==> src/rtl/addsub_pkg.sv <==
// Shared types and defaults for the bit-serial adder/subtractor.
package addsub_pkg;

  typedef enum logic {
    MODE_ADD = 1'b0,
    MODE_SUB = 1'b1
  } mode_e;

  typedef enum logic [1:0] {
    IDLE = 2'd0,
    CALC = 2'd1,
    DONE = 2'd2
  } state_e;

  localparam int DEFAULT_WIDTH = 5;

endpackage

==> src/rtl/addsub_serial_if.sv <==
// Request/response channel bundle between operand producer, serial add/sub and result consumer.
interface addsub_serial_if
  import addsub_pkg::*;
#(
  parameter int WIDTH = DEFAULT_WIDTH
);
  logic             valid_i;
  logic             ready_o;
  logic [WIDTH-1:0] a_i;
  logic [WIDTH-1:0] b_i;
  logic             mode_i;
  logic             valid_o;
  logic             ready_i;
  logic [WIDTH-1:0] result_o;
  logic             carry_o;
  logic             overflow_o;

  modport master (
    output valid_i, a_i, b_i, mode_i, ready_i,
    input  ready_o, valid_o, result_o, carry_o, overflow_o
  );

  modport slave (
    input  valid_i, a_i, b_i, mode_i, ready_i,
    output ready_o, valid_o, result_o, carry_o, overflow_o
  );
endinterface

==> src/rtl/addsub_serial_fa_bit.sv <==
// Single combinational full-adder cell shared by every bit position of the serial datapath.
module fa_bit (
  input  logic a_i,
  input  logic b_i,
  input  logic cin_i,
  output logic sum_o,
  output logic cout_o
);
  assign sum_o  = a_i ^ b_i ^ cin_i;
  assign cout_o = (a_i & b_i) | (a_i & cin_i) | (b_i & cin_i);
endmodule

==> src/rtl/addsub_serial.sv <==
// Bit-serial WIDTH-bit add/sub: one full-adder cell walks LSB to MSB over WIDTH cycles.
module addsub_serial
  import addsub_pkg::*;
#(
  parameter int WIDTH = DEFAULT_WIDTH
) (
  input  logic            clk_i,
  input  logic            reset_i,
  addsub_serial_if.slave  bus
);
  localparam int CNT_W = (WIDTH > 1) ? $clog2(WIDTH) : 1;
  localparam logic [CNT_W-1:0] LAST_CNT = CNT_W'(WIDTH - 1);

  state_e           state_q, state_d;
  logic [WIDTH-1:0] a_q, a_d;
  logic [WIDTH-1:0] b_q, b_d;
  logic [WIDTH-1:0] res_q, res_d;
  logic [CNT_W-1:0] cnt_q, cnt_d;
  logic             c_q, c_d;
  logic             carry_q, carry_d;
  logic             ovf_q, ovf_d;
  logic             fa_sum, fa_cout;
  logic             accept;

  fa_bit u_fa (
    .a_i    (a_q[0]),
    .b_i    (b_q[0]),
    .cin_i  (c_q),
    .sum_o  (fa_sum),
    .cout_o (fa_cout)
  );

  assign bus.ready_o    = (state_q == IDLE) && !reset_i;
  assign bus.valid_o    = (state_q == DONE);
  assign bus.result_o   = res_q;
  assign bus.carry_o    = carry_q;
  assign bus.overflow_o = ovf_q;
  assign accept         = bus.valid_i && bus.ready_o;

  always_ff @(posedge clk_i or posedge reset_i) begin
    if (reset_i) begin
      state_q <= IDLE;
      a_q     <= '0;
      b_q     <= '0;
      res_q   <= '0;
      cnt_q   <= '0;
      c_q     <= 1'b0;
      carry_q <= 1'b0;
      ovf_q   <= 1'b0;
    end else begin
      state_q <= state_d;
      a_q     <= a_d;
      b_q     <= b_d;
      res_q   <= res_d;
      cnt_q   <= cnt_d;
      c_q     <= c_d;
      carry_q <= carry_d;
      ovf_q   <= ovf_d;
    end
  end

  always_comb begin
    state_d = state_q;
    a_d     = a_q;
    b_d     = b_q;
    res_d   = res_q;
    cnt_d   = cnt_q;
    c_d     = c_q;
    carry_d = carry_q;
    ovf_d   = ovf_q;
    unique case (state_q)
      IDLE: begin
        if (accept) begin
          // Subtraction is A + ~B + 1: the +1 enters as the initial carry.
          a_d     = bus.a_i;
          b_d     = (mode_e'(bus.mode_i) == MODE_SUB) ? ~bus.b_i : bus.b_i;
          c_d     = bus.mode_i;
          cnt_d   = '0;
          state_d = CALC;
        end
      end
      CALC: begin
        a_d   = a_q >> 1;
        b_d   = b_q >> 1;
        res_d = {fa_sum, res_q[WIDTH-1:1]};
        c_d   = fa_cout;
        cnt_d = cnt_q + 1'b1;
        if (cnt_q == LAST_CNT) begin
          // c_q here is the carry into the MSB.
          carry_d = fa_cout;
          ovf_d   = c_q ^ fa_cout;
          state_d = DONE;
        end
      end
      DONE: begin
        if (bus.ready_i) state_d = IDLE;
      end
      default: state_d = IDLE;
    endcase
  end

endmodule

==> src/flat_wrapper.sv <==
// flat-port wrapper written by rule: the top's interface ports become plain ports
module addsub_serial_flat import addsub_pkg::*;
#(
  parameter int WIDTH = DEFAULT_WIDTH
)
  (clk_i, reset_i, bus_valid_i, bus_a_i, bus_b_i, bus_mode_i, bus_ready_i, bus_ready_o, bus_valid_o, bus_result_o, bus_carry_o, bus_overflow_o);
  addsub_serial_if #(.WIDTH(WIDTH)) bus_i ();
  input  logic clk_i;
  input  logic reset_i;
  input wire logic [$bits(bus_i.valid_i)-1:0] bus_valid_i;
  input wire logic [$bits(bus_i.a_i)-1:0] bus_a_i;
  input wire logic [$bits(bus_i.b_i)-1:0] bus_b_i;
  input wire logic [$bits(bus_i.mode_i)-1:0] bus_mode_i;
  input wire logic [$bits(bus_i.ready_i)-1:0] bus_ready_i;
  output wire logic [$bits(bus_i.ready_o)-1:0] bus_ready_o;
  output wire logic [$bits(bus_i.valid_o)-1:0] bus_valid_o;
  output wire logic [$bits(bus_i.result_o)-1:0] bus_result_o;
  output wire logic [$bits(bus_i.carry_o)-1:0] bus_carry_o;
  output wire logic [$bits(bus_i.overflow_o)-1:0] bus_overflow_o;
  assign bus_i.valid_i = bus_valid_i;
  assign bus_i.a_i = bus_a_i;
  assign bus_i.b_i = bus_b_i;
  assign bus_i.mode_i = bus_mode_i;
  assign bus_i.ready_i = bus_ready_i;
  assign bus_ready_o = bus_i.ready_o;
  assign bus_valid_o = bus_i.valid_o;
  assign bus_result_o = bus_i.result_o;
  assign bus_carry_o = bus_i.carry_o;
  assign bus_overflow_o = bus_i.overflow_o;
  addsub_serial #(.WIDTH(WIDTH)) u_core (.clk_i(clk_i), .reset_i(reset_i), .bus(bus_i));
endmodule
==> config.mk <==
export PLATFORM = ihp-sg13g2
export DESIGN_NAME = addsub_serial_flat
export DESIGN_NICKNAME = d
export VERILOG_FILES = /design/src/rtl/addsub_pkg.sv /design/src/rtl/addsub_serial_if.sv /design/src/rtl/addsub_serial_fa_bit.sv /design/src/rtl/addsub_serial.sv /design/src/flat_wrapper.sv
export SDC_FILE = /design/constraint.sdc
export NUM_CORES = 1
export LEC_CHECK = 0
export BUFFER_PORTS_ARGS = -buffer_cell sg13g2_buf_4
export CORE_MARGIN = 20
export CORE_UTILIZATION = 45
export DETAILED_ROUTE_END_ITERATION = 7
export GPL_ROUTABILITY_DRIVEN = 0
export GPL_TIMING_DRIVEN = 0
export PLACE_DENSITY = 0.68
export SYNTH_ARGS = -nofsm -noshare
export SYNTH_HDL_FRONTEND = slang
export SYNTH_SLANG_ARGS = --single-unit
==> constraint.sdc <==
create_clock -name clk_i -period 1 [get_ports clk_i]
set_input_delay 0.05 -clock clk_i [delete_from_list [all_inputs] [get_ports clk_i]]
set_output_delay 0.05 -clock clk_i [all_outputs]
set_load 0.01 [all_outputs]
==> ihp-sg13g2_excerpts/config.mk <==
# From ihp-sg13g2/config.mk (excerpt)
# The design's config.mk overrides what is set with ?=.
export DONT_USE_CELLS += \
sg13g2_lgcp_1 \
sg13g2_sighold \
sg13g2_slgcp_1 \
sg13g2_dfrbp_2
export MIN_ROUTING_LAYER    ?= Metal2
export MAX_ROUTING_LAYER    ?= Metal5
==> ihp-sg13g2_excerpts/tech.lef <==
# From ihp-sg13g2/lef/sg13g2_tech.lef (excerpt)
LAYER Metal1
  TYPE ROUTING ;
  DIRECTION HORIZONTAL ;
  PITCH 0.42 ;
  WIDTH 0.16 ;
END Metal1
LAYER Metal2
  TYPE ROUTING ;
  DIRECTION VERTICAL ;
  PITCH 0.48 ;
  WIDTH 0.20 ;
END Metal2
LAYER Metal3
  TYPE ROUTING ;
  DIRECTION HORIZONTAL ;
  PITCH 0.42 ;
  WIDTH 0.20 ;
END Metal3
LAYER Metal4
  TYPE ROUTING ;
  DIRECTION VERTICAL ;
  PITCH 0.48 ;
  WIDTH 0.20 ;
END Metal4
LAYER Metal5
  TYPE ROUTING ;
  DIRECTION HORIZONTAL ;
  PITCH 0.42 ;
  WIDTH 0.20 ;
END Metal5
# From ihp-sg13g2/lef/sg13g2_stdcell.lef (excerpt)
SITE CoreSite
  CLASS CORE ;
  SIZE 0.48 BY 3.78 ;
END CoreSite
==> ihp-sg13g2_excerpts/setRC.tcl <==
# From ihp-sg13g2/setRC.tcl (excerpt)
# Resistance in kohm and capacitance in pF, per um of wire. Final timing uses extracted values instead.
set_layer_rc -layer Metal2 -resistance 2.53519E-03 -capacitance 1.69121E-04
set_layer_rc -layer Metal3 -resistance 1.54329E-03 -capacitance 1.82832E-04
set_layer_rc -layer Metal4 -resistance 6.31424E-04 -capacitance 1.66454E-04
set_layer_rc -layer Metal5 -resistance 6.84051E-04 -capacitance 8.57431E-05
set_wire_rc -signal -resistance 2.07259E-03 -capacitance 1.73072E-04
set_wire_rc -clock -resistance 2.48603E-03 -capacitance 1.44812E-04
==> ihp-sg13g2_excerpts/cells.lib <==
/* An excerpt, not the whole library; the values are those that the flow read. It holds, for a
   selection of cell families, the type with the most instances after synthesis of run 1. It also
   covers part of the worst setup path after layout of run 1. Delay tables are given for some arcs
   of that path. Where several tables fit an arc's edges, the slowest sets its delay; tables that
   set no delay on this path are left out. Other cells, attributes and tables are omitted. */
/* ihp-sg13g2/lib/sg13g2_stdcell_typ_1p20V_25C.lib */
library (sg13g2_stdcell_typ_1p20V_25C) {
  delay_model : table_lookup;
  capacitive_load_unit (1,pf);
  leakage_power_unit : "1pW";
  time_unit : "1ns";
  voltage_unit : "1V";
  nom_temperature : 25;
  nom_voltage : 1.2;
  operating_conditions (sg13g2_stdcell_typ_1p20V_25C) {
    process : 1;
    temperature : 25;
    voltage : 1.2;
  }
  lu_table_template (TIMING_DELAY_7x7ds1) {
    variable_1 : input_net_transition;
    variable_2 : total_output_net_capacitance;
  }
  cell (sg13g2_a21o_1) {
    area : 12.7008;
    pin (X) {
      direction : "output";
      function : "((A1*A2)+B1)";
      timing () {
        related_pin : "A1";
        timing_sense : positive_unate;
        timing_type : combinational;
        when : "!B1";
        cell_rise (TIMING_DELAY_7x7ds1) {
          index_1 ("0.0186, 0.0966, 0.174, 0.3294, 0.6408, 1.263, 2.5074");
          index_2 ("0.001, 0.0234, 0.039, 0.0648, 0.108, 0.18, 0.3");
          values ( \
            "0.0807687, 0.15146, 0.195473, 0.267231, 0.386899, 0.586296, 0.918436", \
            "0.116643, 0.187459, 0.231451, 0.303439, 0.423359, 0.623019, 0.954578", \
            "0.142067, 0.214006, 0.258032, 0.330026, 0.450148, 0.649615, 0.981533", \
            "0.179515, 0.252822, 0.297045, 0.368987, 0.488854, 0.688005, 1.02054", \
            "0.23237, 0.310828, 0.354629, 0.426105, 0.545922, 0.745166, 1.07728", \
            "0.304206, 0.395567, 0.439475, 0.510596, 0.629839, 0.829268, 1.1608", \
            "0.396364, 0.507762, 0.554141, 0.625639, 0.74573, 0.944857, 1.27636" \
          );
        }
      }
    }
    pin (A1) {
      direction : "input";
      capacitance : 0.00271758;
    }
    pin (A2) {
      direction : "input";
      capacitance : 0.00280734;
    }
    pin (B1) {
      direction : "input";
      capacitance : 0.00263163;
    }
  }
  cell (sg13g2_a22oi_1) {
    area : 10.8486;
    cell_leakage_power : 138.865;
    pin (Y) {
      direction : "output";
      function : "!((A1*A2)+(B1*B2))";
    }
    pin (A1) {
      direction : "input";
      capacitance : 0.00310361;
    }
    pin (A2) {
      direction : "input";
      capacitance : 0.00309569;
    }
    pin (B1) {
      direction : "input";
      capacitance : 0.00303787;
    }
    pin (B2) {
      direction : "input";
      capacitance : 0.00301539;
    }
  }
  cell (sg13g2_dfrbpq_1) {
    area : 48.9888;
    cell_leakage_power : 510.516;
    pin (Q) {
      direction : "output";
      function : "IQ";
    }
    pin (CLK) {
      direction : "input";
      capacitance : 0.00276968;
    }
    pin (D) {
      direction : "input";
      capacitance : 0.00141962;
    }
    pin (RESET_B) {
      direction : "input";
      capacitance : 0.00508666;
    }
    ff (IQ,IQN) {
      clear : "RESET_B'";
      clocked_on : "CLK";
      next_state : "D";
    }
  }
  cell (sg13g2_inv_1) {
    area : 5.4432;
    pin (Y) {
      direction : "output";
      function : "!(A)";
      timing () {
        related_pin : "A";
        timing_sense : negative_unate;
        timing_type : combinational;
        cell_rise (TIMING_DELAY_7x7ds1) {
          index_1 ("0.0186, 0.0966, 0.174, 0.3294, 0.6408, 1.263, 2.5074");
          index_2 ("0.001, 0.0234, 0.039, 0.0648, 0.108, 0.18, 0.3");
          values ( \
            "0.0205647, 0.0848969, 0.128137, 0.199515, 0.318905, 0.518173, 0.849492", \
            "0.0398334, 0.127379, 0.172342, 0.243951, 0.363448, 0.563548, 0.894211", \
            "0.0494593, 0.16103, 0.211237, 0.285953, 0.405855, 0.604919, 0.93662", \
            "0.06145, 0.213087, 0.276414, 0.363301, 0.491278, 0.693125, 1.02497", \
            "0.0755205, 0.288689, 0.374069, 0.487653, 0.64212, 0.86334, 1.20383", \
            "0.0904964, 0.386189, 0.508826, 0.663145, 0.869187, 1.1435, 1.52963", \
            "0.103076, 0.507299, 0.680755, 0.904929, 1.19043, 1.56201, 2.05537" \
          );
        }
      }
    }
    pin (A) {
      direction : "input";
      capacitance : 0.00286745;
    }
  }
  cell (sg13g2_nand2_1) {
    area : 7.2576;
    cell_leakage_power : 81.2456;
    pin (Y) {
      direction : "output";
      function : "!(A*B)";
    }
    pin (A) {
      direction : "input";
      capacitance : 0.00288593;
    }
    pin (B) {
      direction : "input";
      capacitance : 0.00297812;
    }
  }
  cell (sg13g2_o21ai_1) {
    area : 9.072;
    cell_leakage_power : 126.64;
    pin (Y) {
      direction : "output";
      function : "!((A1+A2)*B1)";
    }
    pin (A1) {
      direction : "input";
      capacitance : 0.00337155;
    }
    pin (A2) {
      direction : "input";
      capacitance : 0.0033406;
    }
    pin (B1) {
      direction : "input";
      capacitance : 0.00320963;
    }
  }
}
Yosys cells after proc, flatten, opt, wreduce, memory -nomap -nowiden
Cells that the tools add are included.
{"block": "totals", "out_inout_bits": 9, "input_bits": 15, "reg_bits": 23}
{"block": "classes", "bitwise": 9, "addsub": 1, "n_reduce_logical": 8, "mux": 13, "n_eq_ne": 6}
{"operator": "case mux 5 bit (2 select lines)", "count": 2}
{"operator": "2-to-1 mux 5 bit", "count": 3}
{"operator": "2-to-1 mux 2 bit", "count": 3}
{"operator": "case mux 2 bit (3 select lines)", "count": 1}
{"operator": "case mux 3 bit (2 select lines)", "count": 1}
{"operator": "NOT 5 bit", "count": 1}
{"operator": "inequality test 2 x 1 -> 1 bit (second input constant)", "count": 2}
{"operator": "AND reduction 2 bit", "count": 2}
{"operator": "adder 3 x 1 -> 3 bit (second input constant)", "count": 1}
{"operator": "AND 1 bit", "count": 3}
{"operator": "equality test 3 bit (second input constant)", "count": 1}
{"operator": "2-to-1 mux 3 bit", "count": 1}
{"operator": "AND reduction 3 bit", "count": 1}
{"operator": "bitwise XOR 1 bit", "count": 3}
{"operator": "equality test 2 x 1 -> 1 bit (second input constant)", "count": 1}
{"operator": "equality test 2 bit (second input constant)", "count": 1}
{"operator": "logical AND 1 bit", "count": 2}
{"operator": "logical NOT 2 bit", "count": 1}
{"operator": "inequality test 2 bit (second input constant)", "count": 1}
{"operator": "OR 1 bit", "count": 2}
{"operator": "case mux 1 bit (2 select lines)", "count": 1}
{"operator": "nonzero test 2 bit", "count": 1}
{"operator": "logical NOT 1 bit", "count": 1}
{"operator": "2-to-1 mux 1 bit", "count": 1}

Longest topological paths before layout
Gate-level depths: netlist of run 1.
{"block": "logic_depth", "word_depth": 5, "mapped_depth": 6, "depth_no_buf": 4}

Cells and area by module
From an unflattened synthesis of run 1, not the netlist that was laid out.
{"block": "unflattened", "cells_unflattened": 105, "area_unflattened_um2": 2004.7}
{"mod": "addsub_serial", "area_per_inst_um2": 1952.1, "n_inst": 1, "seq_area_each_um2": 1126.7, "cells_per_inst": 100}
{"mod": "fa_bit", "area_per_inst_um2": 52.6, "n_inst": 1, "seq_area_each_um2": 0.0, "cells_per_inst": 5}

Least setup slack after synthesis of run 1
OpenSTA, ideal clock, no wires.
{"block": "synth_path", "kind": "flip-flop to flip-flop", "start": "register u_core.state_q[0]", "end": "register u_core.cnt_q[2]", "required_ps": 878, "t_arrival_ps": 684, "setup_time_ps": 122, "stages_incl_launch_ff": 6, "slack_ps": 194, "cell_sequence": "dfrbpq_1 -> nor2b_2 -> buf_8 -> nand3_1 -> nand3b_1 -> o21ai_1"}
{"block": "synth_via", "elab_chain_len": 5, "word_cells_on_any_way": 8, "classes_between": "eq/ne (2); mux (1); reduce/logical (5)"}
{"element": "start: declaration", "line": "addsub_serial.sv:14", "text": "state_e state_q, state_d;"}
{"element": "start signal: assignment", "line": "addsub_serial.sv:51", "text": "state_q <= state_d;"}
{"element": "logical NOT 2 bit", "line": "addsub_serial.sv:33, addsub_serial.sv:71"}
{"element": "logical AND 1 bit", "line": "addsub_serial.sv:33", "text": "assign bus.ready_o = (state_q == IDLE) && !reset_i;"}
{"element": "logical AND 1 bit", "line": "addsub_serial.sv:38", "text": "assign accept = bus.valid_i && bus.ready_o;"}
{"element": "inequality test 2 x 1 -> 1 bit (no line)"}
{"element": "AND reduction 2 bit (no line)"}
{"element": "end signal: assignment", "line": "addsub_serial.sv:55", "text": "cnt_q <= cnt_d;"}
{"element": "end: declaration", "line": "addsub_serial.sv:18", "text": "logic [CNT_W-1:0] cnt_q, cnt_d;"}
Parallel ways exist; a longest one is shown, timed or not.
A chain may end at the register's enable or synchronous reset.

Worst setup path in the final report of run 1
{"block": "layout_path", "start": "register u_core.state_q[0]", "end": "register u_core.a_q[0]"}
{"block": "layout_via", "elab_chain_len": 5, "word_cells_on_any_way": 8, "classes_between": "eq/ne (2); mux (1); reduce/logical (5)"}
{"element": "logical NOT 2 bit", "line": "addsub_serial.sv:33, addsub_serial.sv:71"}
{"element": "logical AND 1 bit", "line": "addsub_serial.sv:33"}
{"element": "logical AND 1 bit", "line": "addsub_serial.sv:38"}
{"element": "inequality test 2 x 1 -> 1 bit (no line)"}
{"element": "AND reduction 2 bit (no line)"}
{"element": "end signal: assignment", "line": "addsub_serial.sv:43", "text": "a_q <= '0;"}
{"element": "end signal: assignment", "line": "addsub_serial.sv:52", "text": "a_q <= a_d;"}
{"element": "end: declaration", "line": "addsub_serial.sv:15", "text": "logic [WIDTH-1:0] a_q, a_d;"}
Parallel ways exist; a longest one is shown, timed or not.

The excerpt's cells in the synthesized netlist of run 1
{"cell_type": "dfrbpq_1", "count": 23, "total_area_um2": 1126.7}
{"cell_type": "nand2_1", "count": 14, "total_area_um2": 101.6}
{"cell_type": "o21ai_1", "count": 8, "total_area_um2": 72.6}
{"cell_type": "a22oi_1", "count": 6, "total_area_um2": 65.1}
{"cell_type": "inv_1", "count": 6, "total_area_um2": 32.7}
{"cell_type": "a21o_1", "count": 2, "total_area_um2": 25.4}
{"cell_type": "other types (20)", "count": 49, "total_area_um2": 609.6}
{"cell_type": "all cells", "count": 108, "total_area_um2": 2033.7}

Cell delays on the worst setup path of the routed design of run 1
Loads are pin plus wire capacitance. Wire resistance can move a delay away from a plain table lookup.
{"block": "layout_path_start", "kind": "flip-flop to flip-flop", "launch_clk_at_ns": 0.1933}
{"cell_type": "dfrbpq_2", "pins": "CLK -> Q", "edges": "rise -> fall", "wire_delay_in_ns": 0.0000, "input_slew_ns": 0.0618, "fanout": 5, "load_cap_pF": 0.0186, "arc_delay_ns": 0.2115}
{"cell_type": "inv_1", "pins": "A -> Y", "edges": "fall -> rise", "wire_delay_in_ns": 0.0001, "input_slew_ns": 0.0412, "fanout": 1, "load_cap_pF": 0.0047, "arc_delay_ns": 0.0380}
{"cell_type": "a21o_1", "pins": "A1 -> X", "edges": "rise -> rise", "wire_delay_in_ns": 0.0000, "input_slew_ns": 0.0308, "fanout": 1, "load_cap_pF": 0.0047, "arc_delay_ns": 0.0979}
{"cell_type": "buf_4", "pins": "A -> X", "edges": "rise -> rise", "wire_delay_in_ns": 0.0000, "input_slew_ns": 0.0340, "fanout": 2, "load_cap_pF": 0.0215, "arc_delay_ns": 0.0957}
{"cell_type": "buf_8", "pins": "A -> X", "edges": "rise -> rise", "wire_delay_in_ns": 0.0004, "input_slew_ns": 0.0378, "fanout": 8, "load_cap_pF": 0.0426, "arc_delay_ns": 0.0814}
{"cell_type": "buf_8", "pins": "A -> X", "edges": "rise -> rise", "wire_delay_in_ns": 0.0002, "input_slew_ns": 0.0340, "fanout": 3, "load_cap_pF": 0.0147, "arc_delay_ns": 0.0687}
{"cell_type": "buf_4", "pins": "A -> X", "edges": "rise -> rise", "wire_delay_in_ns": 0.0001, "input_slew_ns": 0.0214, "fanout": 8, "load_cap_pF": 0.0365, "arc_delay_ns": 0.1012}
{"cell_type": "nand2_1", "pins": "B -> Y", "edges": "rise -> fall", "wire_delay_in_ns": 0.0002, "input_slew_ns": 0.0513, "fanout": 1, "load_cap_pF": 0.0053, "arc_delay_ns": 0.0644}
{"cell_type": "o21ai_1", "pins": "B1 -> Y", "edges": "fall -> rise", "wire_delay_in_ns": 0.0000, "input_slew_ns": 0.0578, "fanout": 1, "load_cap_pF": 0.0023, "arc_delay_ns": 0.0432}
{"block": "layout_path_end", "t_arrival_ns": 0.9966, "required_ns": 1.0698, "slack_ns": 0.0732}

==> results.cfg, run 1 <==
[synth]
netlist_top_cells_count = dfrbpq_1 (23), nand2_1 (14), o21ai_1 (8)
synth_area_um2 = 2030
synth-main-ff-cell = dfrbpq_1
yosys.area.top_type_share_pct = 55.4
synth_area_leader_cell = dfrbpq_1
yosysMostFrequentCell = dfrbpq_1
yosysUniqueCellTypes = 26
avgSynthCellArea_um2 = 18.8
synthesis.nets = 123
ys_warn_count = 1
ys_ff_latch = 23
syn-instance-count = 108
yosys-top-cells-area = dfrbpq_1 (55%), nand2_1 (5.0%), mux2_1 (3.6%), o21ai_1 (3.6%), a22oi_1 (3.2%)
ys_seq_area_share_pct = 55.4

[timing]
max_freq_mhz = 1080
drv_slew = 0
setup_viol = 0
worst_pin_slew_ns = 0.220
clock-skew-final_ns = 0.00711
post-route-period-util_pct = 92.7
drv_fanout = 0
rsz0062_at_grt = false
layout_setup_ws_ns = 0.0732
fin_crit_ns = 0.927
tns_ns = 0
hold_viol_final = 0
relSlewSlack_pct = 91.2

[global_route]
overflow = 0
grt_max_degree = 9
grtUsageTotal_pct = 4.36
antenna_found_initial = 0
grt_pass1_vias = 864
grt_pass1_wl_mm = 5.29

[drt]
dr_wl_metal3_mm = 1.50
wl_metal4_um = 5
drt_iter0_markers = 45
drc_errors = 0
wl_per_cell_um = 22.5
routed_wl_mm = 3.34
top_layer = Metal4
dr.pass1.iters = 2
vias = 811
wirelength_metal2_mm = 1.83
via_per_inst = 5.48
detail-route-antenna-nets = 0

[die]
die_x_um = 107
fp.dieH_um = 107
core.rowCount = 17
start_util_pct = 47.4
die_area_um2 = 11500
n_tap_cell = 0
core_um2 = 4290
design.portCount = 24

[run_status]
outcome = complete, no violations

[worst_setup_path]
start_kind = flop
cp_max_fo = 8
required_ns = 1.07
end_kind = flop
crit_arrival_ns = 1.00
crit_type = flop to flop

[cts]
cts_root_buffer = buf_2
clk_latency_ns = 0.20
clk_pin_slew_worst_paths_ns = 0.07
cts_buffer_depth = 2
cts_hold_buf = 0
clock-sinks = 23
cts_tree = built
cts_made_buffers = 5
htreeDepth = 2

[flow_run]
cap_violations = 0

[power]
clkPwrFrac_pct = 7.9
p_leak_uw = 0.130
pwr-share-seq_pct = 55.8
internal_power_uw = 2690
power.total_uw = 3590
vdd_ir_drop_max_uv = 6720
p_sw_uw = 896
power_density_nw_per_um2 = 1420
switching_share_pct = 25.0
p_comb_share_pct = 36.3

[final_layout]
nFillCells = 220
n_antenna_cell = 0
syn2layout_area_growth_pct = 24.0
regArea_um2 = 1130
multi_input_area_um2 = 798
fin_nets = 164
drive_gt1_share_pct = 29.1
stdcell_count = 148
final_util_pct = 58.8

[placement]
dpl_worst_slack_ns = -0.167
dp_hpwl_mm = 2.59
io_buffers = 22
place_inst = 139

[min_path]
hold_class = input pin to flop
[area by class of cell]
type | count | share of cell area [%]
Sequential cell | 23 | 44.8
Inverter | 6 | 1.29
Clock inverter | 1 | 0.216
Buffer | 5 | 3.02
Timing Repair Buffer | 34 | 17.2
Clock buffer | 5 | 1.80
Multi-Input combinational cell | 74 | 31.7
[flip-flops by register name (all words and copies together), names as in the netlist]
register / flops
u_core.a_q: 5
u_core.state_q: 2
u_core.c_q: 1
u_core.bus.result_o: 5
u_core.b_q: 5
u_core.bus.carry_o: 1
u_core.cnt_q: 3
u_core.bus.overflow_o: 1
[layer usage]
metal / vias to the layer above / global-route usage, %
Metal5: - / 0
Metal4: 0 / 0
Metal3: 2 / 7.12
Metal2: 348 / 10.7
Metal1: 461 / -
[power by group through the flow]
stage	registers, uW	clock network (uW)	logic (uW)
floorplan	2000	0	802
global placement	2010	0	1140
detailed placement	2020	0	1210
CTS	2010	291	1250
global route	2030	324	1430
finish	2000	284	1300
[stage by stage]
step           instance area (um2)  hold WS [ns]
6_report                      2520        0.0412
5_1_grt                       2520        0.0335
4_1_cts                       2490        0.0400
3_5_place_dp                  2420         0.256
3_3_place_gp                  2350         0.248
2_1_floorplan                 2030         0.136
[final timing paths]
path | slack (ns) | cells past startpoint | endpoint | from
worst min-delay path | 0.04 | 3 | u_core.a_q[4]$_DFFE_PP0P_ | bus_a_i[4]
worst max register to register | 0.07 | 8 | u_core.a_q[0]$_DFFE_PP0P_ | u_core.state_q[0]$_DFFE_PP0P_
worst max-delay path | 0.07 | 8 | u_core.a_q[0]$_DFFE_PP0P_ | u_core.state_q[0]$_DFFE_PP0P_
worst min register to register | 0.29 | 2 | u_core.a_q[2]$_DFFE_PP0P_ | u_core.a_q[2]$_DFFE_PP0P_
min in group asynchronous | 0.21 | 3 | u_core.state_q[1]$_DFFE_PP0P_ | reset_i
max in group asynchronous | 0.51 | 4 | u_core.b_q[2]$_DFFE_PP0P_ | reset_i
[cell families (layout without fill, tap and decap cells)]
| kind of cell | Yosys count | after routing | share of synthesized area [%] |
|---|---|---|---|
| and+or+nand+nor | 37 | 37 | 16.3 |
| AOI/OAI and AO/OA | 23 | 23 | 11.4 |
| DFF | 23 | 23 | 55.4 |
| buffers and inverters | 11 | 51 | 5.35 |
| xor gates and xnor gates | 7 | 7 | 5.00 |
| muxes | 7 | 7 | 6.51 |
[cells in the final DEF, fill, tap and decap left out, types with 4 or more instances in the layout]
cell type  instances
buf_4             24
dfrbpq_1          21
nand2_1           14
buf_1             10
o21ai_1            8
inv_1              7
buf_2              7
a21oi_1            6
a22oi_1            6
and2_1             5
nand2b_1           4
mux2_1             4
xor2_1             4
[what timing repair did]
item,CTS,global route
setup buffers,1,2
endpoints found under the setup margin,12,7
resized for setup,6,3
[critical path: stages, from the launching register on]
cell	delay (ns)
dfrbpq_2	0.21
inv_1	0.04
a21o_1	0.10
buf_4	0.10
buf_8	0.08
buf_8	0.07
buf_4	0.10
nand2_1	0.06
o21ai_1	0.04
Note: power is estimated with default switching activity, not from simulation.
==> inputs of run 2 (changes only) <==
- ABC_AREA: default -> 1
==> run 2 against run 1 <==
Compared with the run above:
- die area up 4.6%
- routed wire length is 17% higher
- via count is 17% higher
- cell area increased by 8.3%
- critical path type unchanged
- highest routed layer unchanged
==> results.cfg, run 2 <==
[drt]
routed_wl_mm = 3.90
drt_iter0_markers = 39
detail-route-antenna-nets = 0
vias = 948
dr.pass1.iters = 4
via_per_inst = 5.39
drc_errors = 0
wl_per_cell_um = 22.2

[timing]
hold_viol_final = 0
tns_ns = 0
drv_fanout = 0
fin_crit_ns = 0.949
drv_slew = 0
worst_pin_slew_ns = 0.230
post-route-period-util_pct = 94.9
max_freq_mhz = 1050
relSlewSlack_pct = 90.8
clock-skew-final_ns = 0.0115
setup_viol = 0

[die]
core.rowCount = 17
fp.dieH_um = 110
die_x_um = 110
design.portCount = 24
start_util_pct = 49.1
core_um2 = 4440
n_tap_cell = 0
die_area_um2 = 12000

[cts]
cts_tree = built
htreeDepth = 2
cts_buffer_depth = 2
cts_hold_buf = 0
cts_root_buffer = buf_2
clk_pin_slew_worst_paths_ns = 0.07
cts_made_buffers = 5
clk_latency_ns = 0.20
clock-sinks = 23

[min_path]
hold_class = input pin to flop
hp-start = bus_a_i[4]

[power]
power.total_uw = 4100
p_leak_uw = 0.127
power_density_nw_per_um2 = 1500
vdd_ir_drop_max_uv = 10300

[synth]
yosys.area.top_type_share_pct = 51.6
yosysUniqueCellTypes = 21
ys_seq_area_share_pct = 51.6
synth_area_leader_cell = dfrbpq_1
netlist_top_cells_count = nand2_1 (37), dfrbpq_1 (23), nand2b_1 (10)
avgSynthCellArea_um2 = 16.0
synth-main-ff-cell = dfrbpq_1
syn-instance-count = 136
synth_area_um2 = 2180
synthesis.nets = 151
yosys-top-cells-area = dfrbpq_1 (52%), nand2_1 (12%), nand2b_1 (4.2%), nand3_1 (3.7%), o21ai_1 (3.7%)
ys_ff_latch = 23
yosysMostFrequentCell = nand2_1
ys_warn_count = 1

[global_route]
grt_pass1_vias = 995
grt_use_metal4_pct = 0
grt_max_degree = 9
grt_pass1_wl_mm = 6.21
busiest_layer = Metal2
grtUsageTotal_pct = 4.68
antenna_found_initial = 0
use_metal3_pct = 6.94
overflow = 0
grt.metal2_usage_pct = 12.5

[final_layout]
fin_nets = 192
final_common_cell = nand2_1
nFillCells = 238
n_antenna_cell = 0
syn2layout_area_growth_pct = 25.1
drive_gt1_share_pct = 27.8
final_cell_mix = nand2_1 (36), buf_4 (23), dfrbpq_1 (21)
final_util_pct = 61.5

[run_status]
outcome = complete, no violations

[worst_setup_path]
crit_arrival_ns = 1.03
slowest_stage = dfrbpq_2
timing.rr.start = u_core.state_q[1]$_DFFE_PP0P_
required_ns = 1.08
crit_start = u_core.state_q[1]$_DFFE_PP0P_
cp_max_fo = 8
crit_type = flop to flop
crit_family = simple AND/OR/NAND/NOR gates
crit_buf_inv = 2
slowest_delay_ns = 0.21
crit_path_cell_trace = buf_1, nor2_1, nand2_2, nand2_2, buf_2, nor2b_1, nand2_1, nand2_1
start_kind = flop
end_kind = flop

[placement]
io_buffers = 22
dp_hpwl_mm = 2.97

[flow_run]
cap_violations = 0
run 2: routing by layer:
layer   vias up  wire (um)
Metal3       15       1600
Metal5        -          0
Metal4        0         30
Metal2      404       2270
Metal1      529          -
run 2: kinds of logic after synthesis:
group,synth area share (%)
xor+xnor,3.99
compound gates,6.90
flops,51.6
buf+inv,8.06
simple gates,26.1
mux,3.33
run 2: area by class of cell:
cell class	instances	area, um2	share of cell area (%)
Inverter	12	74.4	2.72
Timing Repair Buffer	34	490	17.9
Clock buffer	5	45.4	1.66
Sequential cell	23	1130	41.4
Clock inverter	1	5.44	0.199
Buffer	4	102	3.72
Multi-Input combinational cell	97	884	32.4
run 2: metrics by stage:
stage | setup WS (ns) | std cells | hold slack (ns) | cell area (um2)
after floorplan | 0.232 | 136 | 0.136 | 2180
after global placement | -0.00298 | 158 | 0.228 | 2500
after detailed placement | -0.353 | 167 | 0.230 | 2570
after CTS | 0.00703 | 175 | 0.00752 | 2660
after global routing | -0.0113 | 176 | 0.0163 | 2730
final | 0.0513 | 176 | 0.0191 | 2730
run 2: worst register-to-register path: stages, from the launching register on:
cell	delay, ns
dfrbpq_2	0.21
buf_1	0.10
nor2_1	0.12
nand2_2	0.09
nand2_2	0.06
buf_2	0.13
nor2b_1	0.05
nand2_1	0.04
nand2_1	0.05
run 2: where the power goes:
part	total (uW)	internal (uW)	switching, uW
combinational	1730	945	785
clock	293	103	189
sequential	2080	1880	198
total	4100	2930	1170
run 2: repair_timing:
action,4_1_cts,5_1_grt
setup buffers,2,1
endpoints found under the setup margin,16,12
resized for setup,8,8
pin swaps,1,2
run 2: path summary, 6_finish.rpt:
| check | end | slack (ns) | depth (start not counted) |
|---|---|---|---|
| max | u_core.c_q$_DFFE_PP0P_ | 0.05 | 8 |
| max reg2reg | u_core.c_q$_DFFE_PP0P_ | 0.05 | 8 |
| min in group asynchronous | u_core.state_q[0]$_DFFE_PP0P_ | 0.24 | 3 |
| min reg2reg | u_core.b_q[4]$_DFFE_PP0P_ | 0.30 | 2 |
| max in group asynchronous | u_core.cnt_q[2]$_DFFE_PP0P_ | 0.45 | 4 |
| min | u_core.a_q[4]$_DFFE_PP0P_ | 0.02 | 3 |
==> inputs of run 3 (changes only) <==
==> constraint.sdc (replaced) <==
create_clock -name clk_i -period 1 [get_ports clk_i]
set_input_delay 0.1 -clock clk_i [delete_from_list [all_inputs] [get_ports clk_i]]
set_output_delay 0.1 -clock clk_i [all_outputs]
set_load 0.01 [all_outputs]
==> run 3 against run 2 <==
Compared with the run above:
- non-clock buffer count fell by 1
- largest cell class unchanged
- first-iteration DRC count increased by 26%
- clock-buffer cell count stayed put
- global-route usage unchanged
- total power barely moved
- critical path type unchanged
- sequential power about the same
- cell count down 0.57%
- worst setup slack worse by 0.0013 ns
==> results.cfg, run 3 (synthesis results as in run 2) <==
[cts]
cts_tree = built
clk_pin_slew_worst_paths_ns = 0.07
cts_made_buffers = 5
cts_hold_buf = 0
clk_latency_ns = 0.20
cts_buffer_depth = 2
htreeDepth = 2
cts_root_buffer = buf_2
clock-sinks = 23

[worst_setup_path]
crit_type = flop to flop
crit_arrival_ns = 1.03
end_kind = flop
start_kind = flop
required_ns = 1.08
cp_max_fo = 8

[timing]
drv_fanout = 0
layout_setup_ws_ns = 0.0500
clock-skew-final_ns = 0.0115
post-route-period-util_pct = 95.0
relSlewSlack_pct = 90.8
worst_pin_slew_ns = 0.231
drv_slew = 0
hold_viol_final = 0
fin_crit_ns = 0.950
max_freq_mhz = 1050
setup_viol = 0
fin_hold_ws_ns = 0.0694

[drt]
dr.pass1.iters = 4
routed_wl_mm = 3.91
wirelength_metal2_mm = 2.27
wl_per_cell_um = 22.3
drt_iter0_markers = 49
vias = 958
drc_errors = 0
dr_wl_metal3_mm = 1.61
wl_metal4_um = 26
top_layer = Metal4
detail-route-antenna-nets = 0
via_per_inst = 5.47

[power]
power_density_nw_per_um2 = 1510
p_leak_uw = 0.127
vdd_ir_drop_max_uv = 10300
power.total_uw = 4110

[placement]
dp_hpwl_mm = 2.97
dpl_worst_slack_ns = -0.403
io_buffers = 22

[die]
die_area_um2 = 12000
core_um2 = 4440
die_x_um = 110
design.portCount = 24
core.rowCount = 17
n_tap_cell = 0
start_util_pct = 49.1
fp.dieH_um = 110

[run_status]
outcome = complete, no violations

[final_layout]
n_antenna_cell = 0
drive_gt1_share_pct = 28.0
fin_nets = 191
final_common_cell = nand2_1
final_cell_mix = nand2_1 (36), buf_4 (23), dfrbpq_1 (21)
syn2layout_area_growth_pct = 24.8

[global_route]
grt_pass1_vias = 993
grt_pass1_wl_mm = 6.22
grtUsageTotal_pct = 4.68
grt_max_degree = 9
overflow = 0
antenna_found_initial = 0

[min_path]
hold_class = input pin to flop

[flow_run]
cap_violations = 0
==> run 3: cell types whose count changed in the layout (fill, tap and decap cells not counted) <==
cell | previous run | this run
buf_1 | 5 | 4
==> run 3: path summary, 6_finish.rpt <==
| path | from | end | slack [ns] | depth (start not counted) |
|---|---|---|---|---|
| min in group asynchronous | reset_i | u_core.state_q[0]$_DFFE_PP0P_ | 0.16 | 2 |
| min | bus_a_i[4] | u_core.a_q[4]$_DFFE_PP0P_ | 0.07 | 3 |
| max | u_core.state_q[1]$_DFFE_PP0P_ | u_core.c_q$_DFFE_PP0P_ | 0.05 | 8 |
| max reg2reg | u_core.state_q[1]$_DFFE_PP0P_ | u_core.c_q$_DFFE_PP0P_ | 0.05 | 8 |
| max in group asynchronous | reset_i | u_core.cnt_q[2]$_DFFE_PP0P_ | 0.53 | 3 |
| min reg2reg | u_core.b_q[4]$_DFFE_PP0P_ | u_core.b_q[4]$_DFFE_PP0P_ | 0.30 | 2 |
==> run 3: metal layers <==
| metal | global-route usage [%] | vias to the layer above |
|---|---|---|
| Metal3 | 6.94 | 13 |
| Metal1 | - | 527 |
| Metal4 | 0 | 0 |
| Metal5 | 0 | - |
| Metal2 | 12.5 | 418 |
==> run 3: stage by stage <==
| stage | util (%) | cells | area, um2 | TNS (ns) |
|---|---|---|---|---|
| after floorplan | - | 136 | 2180 | 0 |
| after global placement | 56.3 | 158 | 2500 | -0.184 |
| after detailed placement | 57.8 | 167 | 2570 | -4.94 |
| after CTS | 59.8 | 174 | 2650 | 0 |
| after global routing | 61.3 | 175 | 2720 | -0.0113 |
| final | 61.3 | 175 | 2720 | 0 |
==> run 3: repair_timing <==
action / 4_1_cts / 5_1_grt
resized for setup: 8 / 8
pin swaps: 1 / 2
setup endpoints to repair: 16 / 12
setup buffers: 2 / 1
==> run 3: worst max-delay path, cell delays in order, from the launching register on <==
cell and delay [ns]:
dfrbpq_2 0.21, buf_1 0.10, nor2_1 0.12, nand2_2 0.09, nand2_2 0.06, buf_2 0.13, nor2b_1 0.05, nand2_1 0.04
nand2_1 0.05
==> run 3: final cells by class <==
| type | instances | area, um2 |
|---|---|---|
| plain buffers | 4 | 102 |
| multi-input cells | 97 | 884 |
| flip-flops and latches | 23 | 1130 |
| clock inverters | 1 | 5.44 |
| inverters | 12 | 74.4 |
| repair buffers | 33 | 483 |
| clock buffers | 5 | 45.4 |
| fillers | 239 | 1720 |
==> run 3: power by group <==
group	internal, uW	switching [uW]
Combinational	945	787
Sequential	1880	198
Clock	103	190
